<file path="config.mk">
export PLATFORM = ihp-sg13g2
export DESIGN_NAME = rf_write_arbiter_flat
export DESIGN_NICKNAME = d
export VERILOG_FILES = /design/src/rtl/rf_write_arbiter_pkg.sv /design/src/rtl/rf_write_arbiter_if.sv /design/src/rtl/rf_write_arbiter_fifo.sv /design/src/rtl/rf_write_arbiter.sv /design/src/flat_wrapper.sv
export SDC_FILE = /design/constraint.sdc
export NUM_CORES = 1
export LEC_CHECK = 0
export BUFFER_PORTS_ARGS = -buffer_cell sg13g2_buf_2
export CORE_ASPECT_RATIO = 0.5
export CORE_MARGIN = 18
export CORE_UTILIZATION = 25
export CTS_CLUSTER_SIZE = 8
export DETAILED_ROUTE_END_ITERATION = 6
export PLACE_DENSITY = 0.43
export SLEW_MARGIN = 20
export SYNTH_ARGS = -nofsm -noshare
export SYNTH_HDL_FRONTEND = slang
export SYNTH_SLANG_ARGS = --single-unit
</file>
<file path="constraint.sdc">
create_clock -name clock -period 1.4 [get_ports clock]
set_clock_uncertainty 0.15 [all_clocks]
set_input_delay 0.14 -clock clock [delete_from_list [all_inputs] [get_ports clock]]
set_output_delay 0.14 -clock clock [all_outputs]
set_load 0.02 [all_outputs]
</file>
<file path="src/rtl/rf_write_arbiter_pkg.sv">
// wb_pkg: definitions shared by the register-file write arbiter slice.
//   DATA_SIZE_DEF    - default register data width (codebase DATA_SIZE)
//   STARVE_LIMIT_DEF - default un-granted cycles before a stall request
//   ST_NORMAL/ST_STALL - arbiter FSM state encodings
package wb_pkg;
    localparam int DATA_SIZE_DEF    = 32;
    localparam int STARVE_LIMIT_DEF = 4;

    localparam logic [0:0] ST_NORMAL = 1'b0;
    localparam logic [0:0] ST_STALL  = 1'b1;
endpackage

</file>
<file path="src/rtl/rf_write_arbiter_if.sv">
// rf_write_arbiter_if: bundles the three write sources and the register-file
// write port of the arbiter.
//   WB_*          - pipeline writeback (highest priority)
//   md_*          - mul/div result handshake (md_ready = queue not full)
//   dbg_*         - debug write request, level until dbg_ack pulses
//   rf_*          - registered register-file write port
//   stall_req     - request to hold the pipeline
// master: the side driving the sources; slave: the arbiter.
interface rf_write_arbiter_if #(
    parameter int DATA_SIZE = wb_pkg::DATA_SIZE_DEF
);
    import wb_pkg::*;

    logic [4:0]           WB_dest;
    logic [DATA_SIZE-1:0] WB_value;
    logic                 WB_WEenable;
    logic                 md_valid;
    logic [4:0]           md_dest;
    logic [DATA_SIZE-1:0] md_value;
    logic                 md_ready;
    logic                 dbg_req;
    logic [4:0]           dbg_dest;
    logic [DATA_SIZE-1:0] dbg_value;
    logic                 dbg_ack;
    logic                 rf_we;
    logic [4:0]           rf_addr;
    logic [DATA_SIZE-1:0] rf_wdata;
    logic                 stall_req;

    modport master (
        output WB_dest, WB_value, WB_WEenable,
        output md_valid, md_dest, md_value,
        output dbg_req, dbg_dest, dbg_value,
        input  md_ready, dbg_ack, rf_we, rf_addr, rf_wdata, stall_req
    );

    modport slave (
        input  WB_dest, WB_value, WB_WEenable,
        input  md_valid, md_dest, md_value,
        input  dbg_req, dbg_dest, dbg_value,
        output md_ready, dbg_ack, rf_we, rf_addr, rf_wdata, stall_req
    );
endinterface

</file>
<file path="src/rtl/rf_write_arbiter_fifo.sv">
// rf_wr_fifo: 2-entry FIFO holding {dest, value} mul/div results.
//   clock, reset_n - clock, synchronous active-low reset
//   push, din      - enqueue (ignored when full)
//   pop, dout      - dequeue (ignored when empty); dout is the head entry
//   full, empty, count - occupancy
module rf_wr_fifo #(
    parameter int WIDTH = 37
) (
    input  logic             clock,
    input  logic             reset_n,
    input  logic             push,
    input  logic [WIDTH-1:0] din,
    input  logic             pop,
    output logic [WIDTH-1:0] dout,
    output logic             full,
    output logic             empty,
    output logic [1:0]       count
);
    logic [WIDTH-1:0] mem [2];
    logic             rd_ptr, wr_ptr;
    logic             do_push, do_pop;

    assign full    = (count == 2'd2);
    assign empty   = (count == 2'd0);
    // A full queue refuses a push even if it is popped in the same cycle.
    assign do_push = push & ~full;
    assign do_pop  = pop & ~empty;
    assign dout    = mem[rd_ptr];

    always_ff @(posedge clock) begin
        if (do_push) mem[wr_ptr] <= din;
    end

    always_ff @(posedge clock) begin
        if (!reset_n) begin
            rd_ptr <= 1'b0;
            wr_ptr <= 1'b0;
            count  <= 2'd0;
        end else begin
            if (do_push) wr_ptr <= ~wr_ptr;
            if (do_pop)  rd_ptr <= ~rd_ptr;
            count <= count + {1'b0, do_push} - {1'b0, do_pop};
        end
    end
endmodule

</file>
<file path="src/rtl/rf_write_arbiter.sv">
// rf_write_arbiter: single register-file write port shared by the pipeline
// writeback, a queued mul/div result stream and a debug write port.
//   clock, reset_n - clock, synchronous active-low reset
//   bus (slave)    - sources, rf write port, md_ready, dbg_ack, stall_req
// Priority: pipeline > queue head > debug (debug only with an empty queue and
// never while stalling). A queue head starved by the pipeline for
// STARVE_LIMIT cycles raises stall_req until the queue drains.
module rf_write_arbiter
    import wb_pkg::*;
#(
    parameter int DATA_SIZE    = DATA_SIZE_DEF,
    parameter int STARVE_LIMIT = STARVE_LIMIT_DEF
) (
    input  logic              clock,
    input  logic              reset_n,
    rf_write_arbiter_if.slave bus
);
    localparam int QW = DATA_SIZE + 5;
    localparam int CW = $clog2(STARVE_LIMIT + 1);

    logic [0:0]           state;
    logic [CW-1:0]        starve_cnt;
    logic [QW-1:0]        q_head;
    logic                 q_full, q_empty;
    logic [1:0]           q_count;
    logic                 wb_win, q_win, dbg_win, any_win;
    logic [4:0]           win_dest;
    logic [DATA_SIZE-1:0] win_value;

    rf_wr_fifo #(.WIDTH(QW)) u_fifo (
        .clock   (clock),
        .reset_n (reset_n),
        .push    (bus.md_valid),
        .din     ({bus.md_dest, bus.md_value}),
        .pop     (q_win),
        .dout    (q_head),
        .full    (q_full),
        .empty   (q_empty),
        .count   (q_count)
    );

    assign bus.md_ready  = ~q_full;
    assign bus.stall_req = (state == ST_STALL);

    assign wb_win  = bus.WB_WEenable;
    assign q_win   = ~bus.WB_WEenable & (q_count != 2'd0);
    // The ack cycle blocks a second grant of the still-asserted request.
    assign dbg_win = ~bus.WB_WEenable & q_empty & bus.dbg_req &
                     (state == ST_NORMAL) & ~bus.dbg_ack;
    assign any_win = wb_win | q_win | dbg_win;

    always_comb begin
        win_dest  = bus.dbg_dest;
        win_value = bus.dbg_value;
        if (wb_win) begin
            win_dest  = bus.WB_dest;
            win_value = bus.WB_value;
        end else if (q_win) begin
            win_dest  = q_head[DATA_SIZE +: 5];
            win_value = q_head[DATA_SIZE-1:0];
        end
    end

    // Register x0 is never written, but the winning source is still consumed.
    always_ff @(posedge clock) begin
        if (!reset_n) begin
            bus.rf_we    <= 1'b0;
            bus.rf_addr  <= 5'd0;
            bus.rf_wdata <= '0;
            bus.dbg_ack  <= 1'b0;
        end else begin
            bus.rf_we   <= any_win & (win_dest != 5'd0);
            bus.dbg_ack <= dbg_win;
            if (any_win) begin
                bus.rf_addr  <= win_dest;
                bus.rf_wdata <= win_value;
            end
        end
    end

    // The transition fires on the edge where the counter would reach
    // STARVE_LIMIT, so stall_req rises the cycle after the last starved one.
    always_ff @(posedge clock) begin
        if (!reset_n) begin
            state      <= ST_NORMAL;
            starve_cnt <= '0;
        end else begin
            case (state)
                ST_NORMAL: begin
                    if (q_empty || q_win) begin
                        starve_cnt <= '0;
                    end else if (starve_cnt == CW'(STARVE_LIMIT - 1)) begin
                        state      <= ST_STALL;
                        starve_cnt <= '0;
                    end else begin
                        starve_cnt <= starve_cnt + CW'(1);
                    end
                end
                default: begin
                    starve_cnt <= '0;
                    if (q_empty) state <= ST_NORMAL;
                end
            endcase
        end
    end
endmodule

</file>
<file path="src/flat_wrapper.sv">
// flat-port wrapper written by rule: the top's interface ports become plain ports
module rf_write_arbiter_flat import wb_pkg::*;
#(
    parameter int DATA_SIZE    = DATA_SIZE_DEF,
    parameter int STARVE_LIMIT = STARVE_LIMIT_DEF
)
  (clock, reset_n, bus_WB_dest, bus_WB_value, bus_WB_WEenable, bus_md_valid, bus_md_dest, bus_md_value, bus_dbg_req, bus_dbg_dest, bus_dbg_value, bus_md_ready, bus_dbg_ack, bus_rf_we, bus_rf_addr, bus_rf_wdata, bus_stall_req);
  rf_write_arbiter_if #(.DATA_SIZE(DATA_SIZE)) bus_i ();
  input  logic clock;
  input  logic reset_n;
  input wire logic [$bits(bus_i.WB_dest)-1:0] bus_WB_dest;
  input wire logic [$bits(bus_i.WB_value)-1:0] bus_WB_value;
  input wire logic [$bits(bus_i.WB_WEenable)-1:0] bus_WB_WEenable;
  input wire logic [$bits(bus_i.md_valid)-1:0] bus_md_valid;
  input wire logic [$bits(bus_i.md_dest)-1:0] bus_md_dest;
  input wire logic [$bits(bus_i.md_value)-1:0] bus_md_value;
  input wire logic [$bits(bus_i.dbg_req)-1:0] bus_dbg_req;
  input wire logic [$bits(bus_i.dbg_dest)-1:0] bus_dbg_dest;
  input wire logic [$bits(bus_i.dbg_value)-1:0] bus_dbg_value;
  output wire logic [$bits(bus_i.md_ready)-1:0] bus_md_ready;
  output wire logic [$bits(bus_i.dbg_ack)-1:0] bus_dbg_ack;
  output wire logic [$bits(bus_i.rf_we)-1:0] bus_rf_we;
  output wire logic [$bits(bus_i.rf_addr)-1:0] bus_rf_addr;
  output wire logic [$bits(bus_i.rf_wdata)-1:0] bus_rf_wdata;
  output wire logic [$bits(bus_i.stall_req)-1:0] bus_stall_req;
  assign bus_i.WB_dest = bus_WB_dest;
  assign bus_i.WB_value = bus_WB_value;
  assign bus_i.WB_WEenable = bus_WB_WEenable;
  assign bus_i.md_valid = bus_md_valid;
  assign bus_i.md_dest = bus_md_dest;
  assign bus_i.md_value = bus_md_value;
  assign bus_i.dbg_req = bus_dbg_req;
  assign bus_i.dbg_dest = bus_dbg_dest;
  assign bus_i.dbg_value = bus_dbg_value;
  assign bus_md_ready = bus_i.md_ready;
  assign bus_dbg_ack = bus_i.dbg_ack;
  assign bus_rf_we = bus_i.rf_we;
  assign bus_rf_addr = bus_i.rf_addr;
  assign bus_rf_wdata = bus_i.rf_wdata;
  assign bus_stall_req = bus_i.stall_req;
  rf_write_arbiter #(.DATA_SIZE(DATA_SIZE), .STARVE_LIMIT(STARVE_LIMIT)) u_core (.clock(clock), .reset_n(reset_n), .bus(bus_i));
endmodule
</file>
==> results of run 1 <==
[path summary, 6_finish.rpt]
path                                     start                                   end  slack (ns)  cells after the start
max          u_core.u_fifo.count[0]$_SDFF_PN0_    u_core.u_fifo.mem[0][24]$_DFFE_PP_        0.09                      7
min                          bus_dbg_value[13]  u_core.bus.rf_wdata[13]$_SDFFE_PN0P_        0.03                      5
max reg2reg  u_core.u_fifo.count[0]$_SDFF_PN0_    u_core.u_fifo.mem[0][24]$_DFFE_PP_        0.09                      7
min reg2reg    u_core.starve_cnt[2]$_SDFF_PP0_       u_core.starve_cnt[2]$_SDFF_PP0_        0.12                      2
[sequential cells by signal, summed over array words and instances, names as in the netlist, 2 cells and up, named ones only]
signal,flops
u_core.starve_cnt,3
u_core.bus.rf_addr,5
u_core.bus.rf_wdata,32
u_core.u_fifo.count,2
u_core.u_fifo.mem,74
[Yosys cell counts]
library cell and n:
and3_1 2, mux2_1 109, and2_1 4, nor2_1 72, buf_1 13, nor3_1 33
or2_1 5, nand2_1 8, xnor2_1 2, nor2b_1 4, xor2_1 1, inv_1 8
nand2_2 1, a22oi_1 8, nand3_1 3, nor3_2 1, nand2b_1 5, o21ai_1 36
dfrbpq_1 122, a221oi_1 3, buf_8 11, nand4_1 1, a21oi_1 74, buf_2 12
tiehi 1, nor2_2 1, buf_4 8
[area by class of cell]
cell class              count  share of cell area
flip-flops and latches    122               0.348
tie cells                 122              0.0515
multi-input cells         373               0.250
inverters                   8             0.00253
clock buffers              49               0.129
clock inverters             6             0.00190
repair buffers            324               0.217
[layer usage]
layer | share of wire | track usage | routed length (um) | vias up
Metal1 | - | - | - | 2813
Metal2 | 0.60 | 0.155 | 16200 | 2289
Metal3 | 0.39 | 0.0861 | 10500 | 27
Metal4 | 0.0041 | 0 | 110 | 0
Metal5 | 0 | 0 | 0 | -
[power by group]
group / switching [mW] / total [mW] / internal, mW
sequential: 0.211 / 5.74 / 5.53
clock: 1.65 / 6.72 / 5.07
combinational: 0.642 / 1.55 / 0.908
total: 2.50 / 14.0 / 11.5
[worst max-delay path, cell delays in order, from the launching register on]
cell and delay (ns):
dfrbpq_1 0.20, inv_1 0.07, nand2_2 0.06, nand2_1 0.11, nor2_2 0.16, buf_8 0.13
buf_4 0.13, mux2_1 0.17
[logic make-up (layout without fill, tap and decap cells)]
family,count (synthesis),in the layout,synth area share
AND/OR/NAND/NOR,140,140,0.105
buffers and inverters,52,387,0.0571
AO/OA/AOI/OAI,121,121,0.104
multiplexers,109,109,0.181
other,1,122,0.000666
flip-flops,122,122,0.548
XOR/XNOR,3,3,0.00399
[placed cells by master (no fill, tap or decap), types with 2 or more instances in the layout]
| master | instances |
|---|---|
| nor2b_1 | 4 |
| inv_1 | 14 |
| dfrbpq_1 | 121 |
| a21oi_1 | 74 |
| nor2_2 | 2 |
| nand3_1 | 3 |
| a22oi_1 | 8 |
| buf_1 | 34 |
| nor3_1 | 33 |
| dlygate4sd3_1 | 100 |
| and2_1 | 4 |
| buf_2 | 179 |
| buf_16 | 49 |
| xnor2_1 | 2 |
| nor2_1 | 71 |
| o21ai_1 | 36 |
| tiehi | 122 |
| a221oi_1 | 3 |
| nand2_1 | 8 |
| and3_1 | 2 |
| mux2_1 | 109 |
| buf_4 | 4 |
| or2_1 | 4 |
| nand2b_1 | 5 |
| buf_8 | 7 |
[timing repair]
action                                  CTS  global route
endpoints found under the setup margin    0            55
hold buffers                            100             0
endpoints found under the hold margin   109             0
resized for setup                         0             7
==> results.toml, run 1 <==
[critical_path]
cp_max_fo = 8
cp-end-kind = "register"
cp-start-kind = "register"
crit_required_ns = 1.41
crit_type = "register to register"
arrival_ns = 1.33

[timing]
worst_pin_slew_ns = 0.231
relSlewSlack = 0.908
final_max_slew_viol_count = 0
fmax_ghz = 0.762
tns_ns = 0
fin_ws_ns = 0.0873
drv_fanout = 1
fin_hold_ws_ns = 0.0287
period_needed_ns = 1.31
fin_crit_sh = 0.938
setup_violations = 0
finalHoldViolCount = 0

[global_routing]
grt_max_degree = 17
grt-ovfl-total = 0
track_usage = 0.0582
antenna_found_initial = 0
grt_pass1_vias = 5624
grt_pass1_wl_mm = 40.4

[yosys]
synth_top_cell_by_area = "dfrbpq_1"
synthesis.area_sq_um = 10900
netlist_instances = 548
yosysSeqAreaShare = 0.548
ys_types = 27
syn_area_per_cell_sq_um = 19.9
synth_area_leaders = "dfrbpq_1, mux2_1, a21oi_1"
ys_seq_elements = 122
yosys.area.top_type_share = 0.548
yosysWarnings = 1

[power_and_ir_drop]
power_mw = 14.0
leakage_nw = 1720
powerDensity_nw_per_um2 = 815
ir_drop_v = 0.00644

[clocking]
clockRootBuffer = "buf_16"
tritoncts = "done"
clock_sinks = 122
clkLatencyLatePin_ns = 0.29
cts_setup_buffers = 0
numCtsBuffers = 49
clkTransAtPathRegs_ns = 0.02
cts_buffer_depth = 3
htree_levels = 5

[cells_and_area]
drive_gt1_frac = 0.244
register_area_sq_um = 5980
syn2layout_area_growth_pct = 57.7
fin_util = 0.406
fillers = 2600
nets = 1116
multiInputGateArea_sq_um = 4300
instances_no_fill = 1004
antenna_cells = 0
design_area_sq_um = 17200

[floorplanning]
die_area_sq_um = 60800
die_h_um = 184
rows = 38
n_tap_cell = 0
initial_utilization = 0.258
die_w_um = 331
core_sq_um = 42300
io_pins = 157

[placement]
placed_area_sq_um = 13300
place_ws_ns = 0.0282
port_buffers = 156
dp_hpwl_mm = 20.1
routabilityCongestion = 0.483
dp.cells = 849

[route]
first_pass_iters = 4
drc = 0
detail-route-antenna-nets = 0
finalWirelength_mm = 26.8
wl_per_cell_um = 26.7
drt-vias-per-instance = 5.11
num_vias = 5129
drt_iter0_markers = 202

[hold_path]
hold_path_class = "primary input to register"

[job]
max_cap_viol_count = 0

[status]
status = "finished with violations"
violations = "fanout limit"
Power figures use the tool's default switching activity.
==> inputs of run 2 (changes only) <==
ABC_AREA = 1   (was unset)
==> run 2 against run 1 <==
  * First-iteration DRC count is 8.4% higher
  * Area after synthesis decreased by 4.1%
  * Final area decreased by 0.97%
  * Setup slack got worse by 0.012 ns
  * The flow still finishes with violations (fanout limit)
  * Combinational power increased by 79%
  * Clock power hardly changed
  * Highest routed layer unchanged
  * Die area decreased by 3.5%
  * Non-clock buffer count rose by 11
  * Global-route usage rose by 0.17 points
  * Via count up 8.5%
  * Cell count up 9.1%
  * Utilization is 0.41 points higher
==> results.toml, run 2 <==
[yosys]
synth.most_common_cell = "dfrbpq_1"
yosys.area.top_type_share = 0.572
synth_compound_area_frac = 0.185
muxShareOfSynthArea = 0.0521
yosysWarnings = 1
synth_comb_area_leader = "compound AO/OA/AOI/OAI gates"
ys_types = 24
syn_area_per_cell_sq_um = 16.7
yosysSeqAreaShare = 0.572
synth-simple-area-share = 0.119
synthesis.area_sq_um = 10500
yosys-top-cells-count = "dfrbpq_1, o21ai_1, a21oi_1"
netlist_instances = 626
synth_xor_area_frac = 0.00416
synth_flop_cell = "dfrbpq_1"
synth_top_cell_by_area = "dfrbpq_1"
ys_seq_elements = 122
synth_area_leaders = "dfrbpq_1, o21ai_1, a21oi_1"

[route]
detail-route-antenna-nets = 0
wl_metal2_mm = 15.5
drc = 0
num_vias = 5566
finalWirelength_mm = 26.7
drt-vias-per-instance = 5.08
top_layer = "Metal4"
wl_per_cell_um = 24.3
dr_wl_metal4_um = 716
metal3_length_mm = 10.4
drt_iter0_markers = 219
first_pass_iters = 4

[timing]
period_needed_ns = 1.32
fin_ws_ns = 0.0755
finalHoldViolCount = 0
final_max_slew_viol_count = 0
fmax_ghz = 0.755
relSlewSlack = 0.904
worst_pin_slew_ns = 0.241
drv_fanout = 1
setup_violations = 0
tns_ns = 0
fin_crit_sh = 0.946
fin_hold_ws_ns = 0.0153

[critical_path]
cp-start-kind = "primary input"
cp_max_fo = 8
arrival_ns = 1.33
r2r-end = "u_core.bus.rf_wdata[7]$_SDFFE_PN0P_"
rrSetupSlack_ns = 0.13
crit_type = "primary input to register"
crit_required_ns = 1.40
timing.rr.start = "u_core.u_fifo.count[0]$_SDFF_PN0_"
reg2regPathDepth = 7
cp-end-kind = "register"

[power_and_ir_drop]
leakage_nw = 1660
pwr-share-clk = 0.416
powerDensity_nw_per_um2 = 950
switchingPower_mw = 3.50
p_seq_frac = 0.412
p_comb_frac = 0.172
switching_share = 0.217
p_int_mw = 12.7
ir_drop_v = 0.0112

[status]
violations = "fanout limit"
status = "finished with violations"

[hold_path]
hold_path_class = "primary input to register"
hold_end = "u_core.bus.rf_wdata[28]$_SDFFE_PN0P_"
worst_hold_path.num_cells = 3
hp-start = "bus_WB_value[28]"

[cells_and_area]
syn2layout_area_growth_pct = 62.8
layout_common_cells = "buf_2, dfrbpq_1, tiehi"
drive_gt1_frac = 0.224
largest_register = "u_core.u_fifo.mem"
fillers = 2619
top_regs = "u_core.u_fifo.mem: 74 flops, u_core.bus.rf_wdata: 32 flops, u_core.bus.rf_addr: 5 flops"
largest_register_ffs = 74
register_area_sq_um = 5980
final_common_cell = "buf_2"
antenna_cells = 0
multiInputGateArea_sq_um = 3770
nets = 1207

[floorplanning]
n_tap_cell = 0
core_sq_um = 41500
die_h_um = 181
initial_utilization = 0.252
die_area_sq_um = 58700
io_pins = 157
die_w_um = 325
rows = 38

[placement]
dp_hpwl_mm = 20.2
port_buffers = 156
routabilityCongestion = 0.467
place_ws_ns = 0.00761

[clocking]
tritoncts = "done"
clkLatencyLatePin_ns = 0.28
clockRootBuffer = "buf_16"
numCtsBuffers = 49
clock_sinks = 122
clkTransAtPathRegs_ns = 0.02
htree_levels = 5
cts_buffer_depth = 3

[global_routing]
antenna_found_initial = 0
grt_max_degree = 17
grt_pass1_wl_mm = 40.7
grt_pass1_vias = 5950
track_usage = 0.0599
grt-ovfl-total = 0

[job]
max_cap_viol_count = 0
[run 2: layer usage]
metal | vias up | track usage
Metal1 | 3017 | -
Metal2 | 2442 | 0.157
Metal3 | 107 | 0.0899
Metal4 | 0 | 0
Metal5 | - | 0
[run 2: cells by family after synthesis]
family / after synthesis
AOI/OAI and AO/OA: 207
buffers and inverters: 102
and+or+nand+nor: 161
other: 1
muxes: 30
DFF: 122
xor gates and xnor gates: 3
[run 2: cell type report]
class / count / area share
clock inverter: 6 / 0.00192
sequential: 122 / 0.351
multi-input combinational: 401 / 0.221
tie: 122 / 0.0520
timing repair buffer: 335 / 0.223
inverter: 60 / 0.0197
clock buffer: 49 / 0.131
[run 2: repair_timing]
item | in CTS | in global routing
endpoints found under the setup margin | 0 | 44
setup buffers | 0 | 1
endpoints found under the hold margin | 110 | 0
resized for setup | 0 | 5
hold buffers | 104 | 0
[run 2: worst max path at each step]
stage	start	endpoint	depth (start not counted)
2_1_floorplan	u_core.u_fifo.count[0]$_SDFF_PN0_	u_core.u_fifo.mem[0][3]$_DFFE_PP_	9
3_3_place_gp	bus_WB_WEenable	u_core.bus.rf_wdata[20]$_SDFFE_PN0P_	7
3_5_place_dp	bus_WB_WEenable	u_core.bus.rf_wdata[12]$_SDFFE_PN0P_	7
4_1_cts	u_core.u_fifo.count[0]$_SDFF_PN0_	u_core.u_fifo.mem[0][22]$_DFFE_PP_	8
5_1_grt	bus_WB_WEenable	u_core.bus.rf_wdata[30]$_SDFFE_PN0P_	10
6_report	bus_WB_WEenable	u_core.bus.rf_wdata[7]$_SDFFE_PN0P_	9
[run 2: worst max-delay path, cell delays in order]
cell and delay, ns:
buf_2 0.08, inv_2 0.07, dlygate4sd3_1 0.40, nand2_2 0.09, nor2_2 0.13, buf_4 0.16, buf_2 0.13, a21oi_1 0.06
a21oi_1 0.08
[run 2: power groups by stage]
stage | Combinational [mW] | Sequential, mW | Clock [mW]
floorplan | 1.57 | 6.73 | 0
global placement | 2.61 | 6.69 | 0
detailed placement | 2.62 | 6.70 | 0
CTS | 2.81 | 6.68 | 6.81
global route | 3.13 | 6.76 | 7.01
finish | 2.78 | 6.67 | 6.72
[run 2: through the flow]
step | cells | power (mW) | instance area (sq um) | util
3_5_place_dp | 935 | 9.32 | 13000 | 0.314
6_report | 1095 | 16.2 | 17000 | 0.410
4_1_cts | 1094 | 16.3 | 17000 | 0.409
3_3_place_gp | 935 | 9.29 | 13000 | 0.314
2_1_floorplan | 747 | 8.30 | 11300 | -
5_1_grt | 1095 | 16.9 | 17000 | 0.410
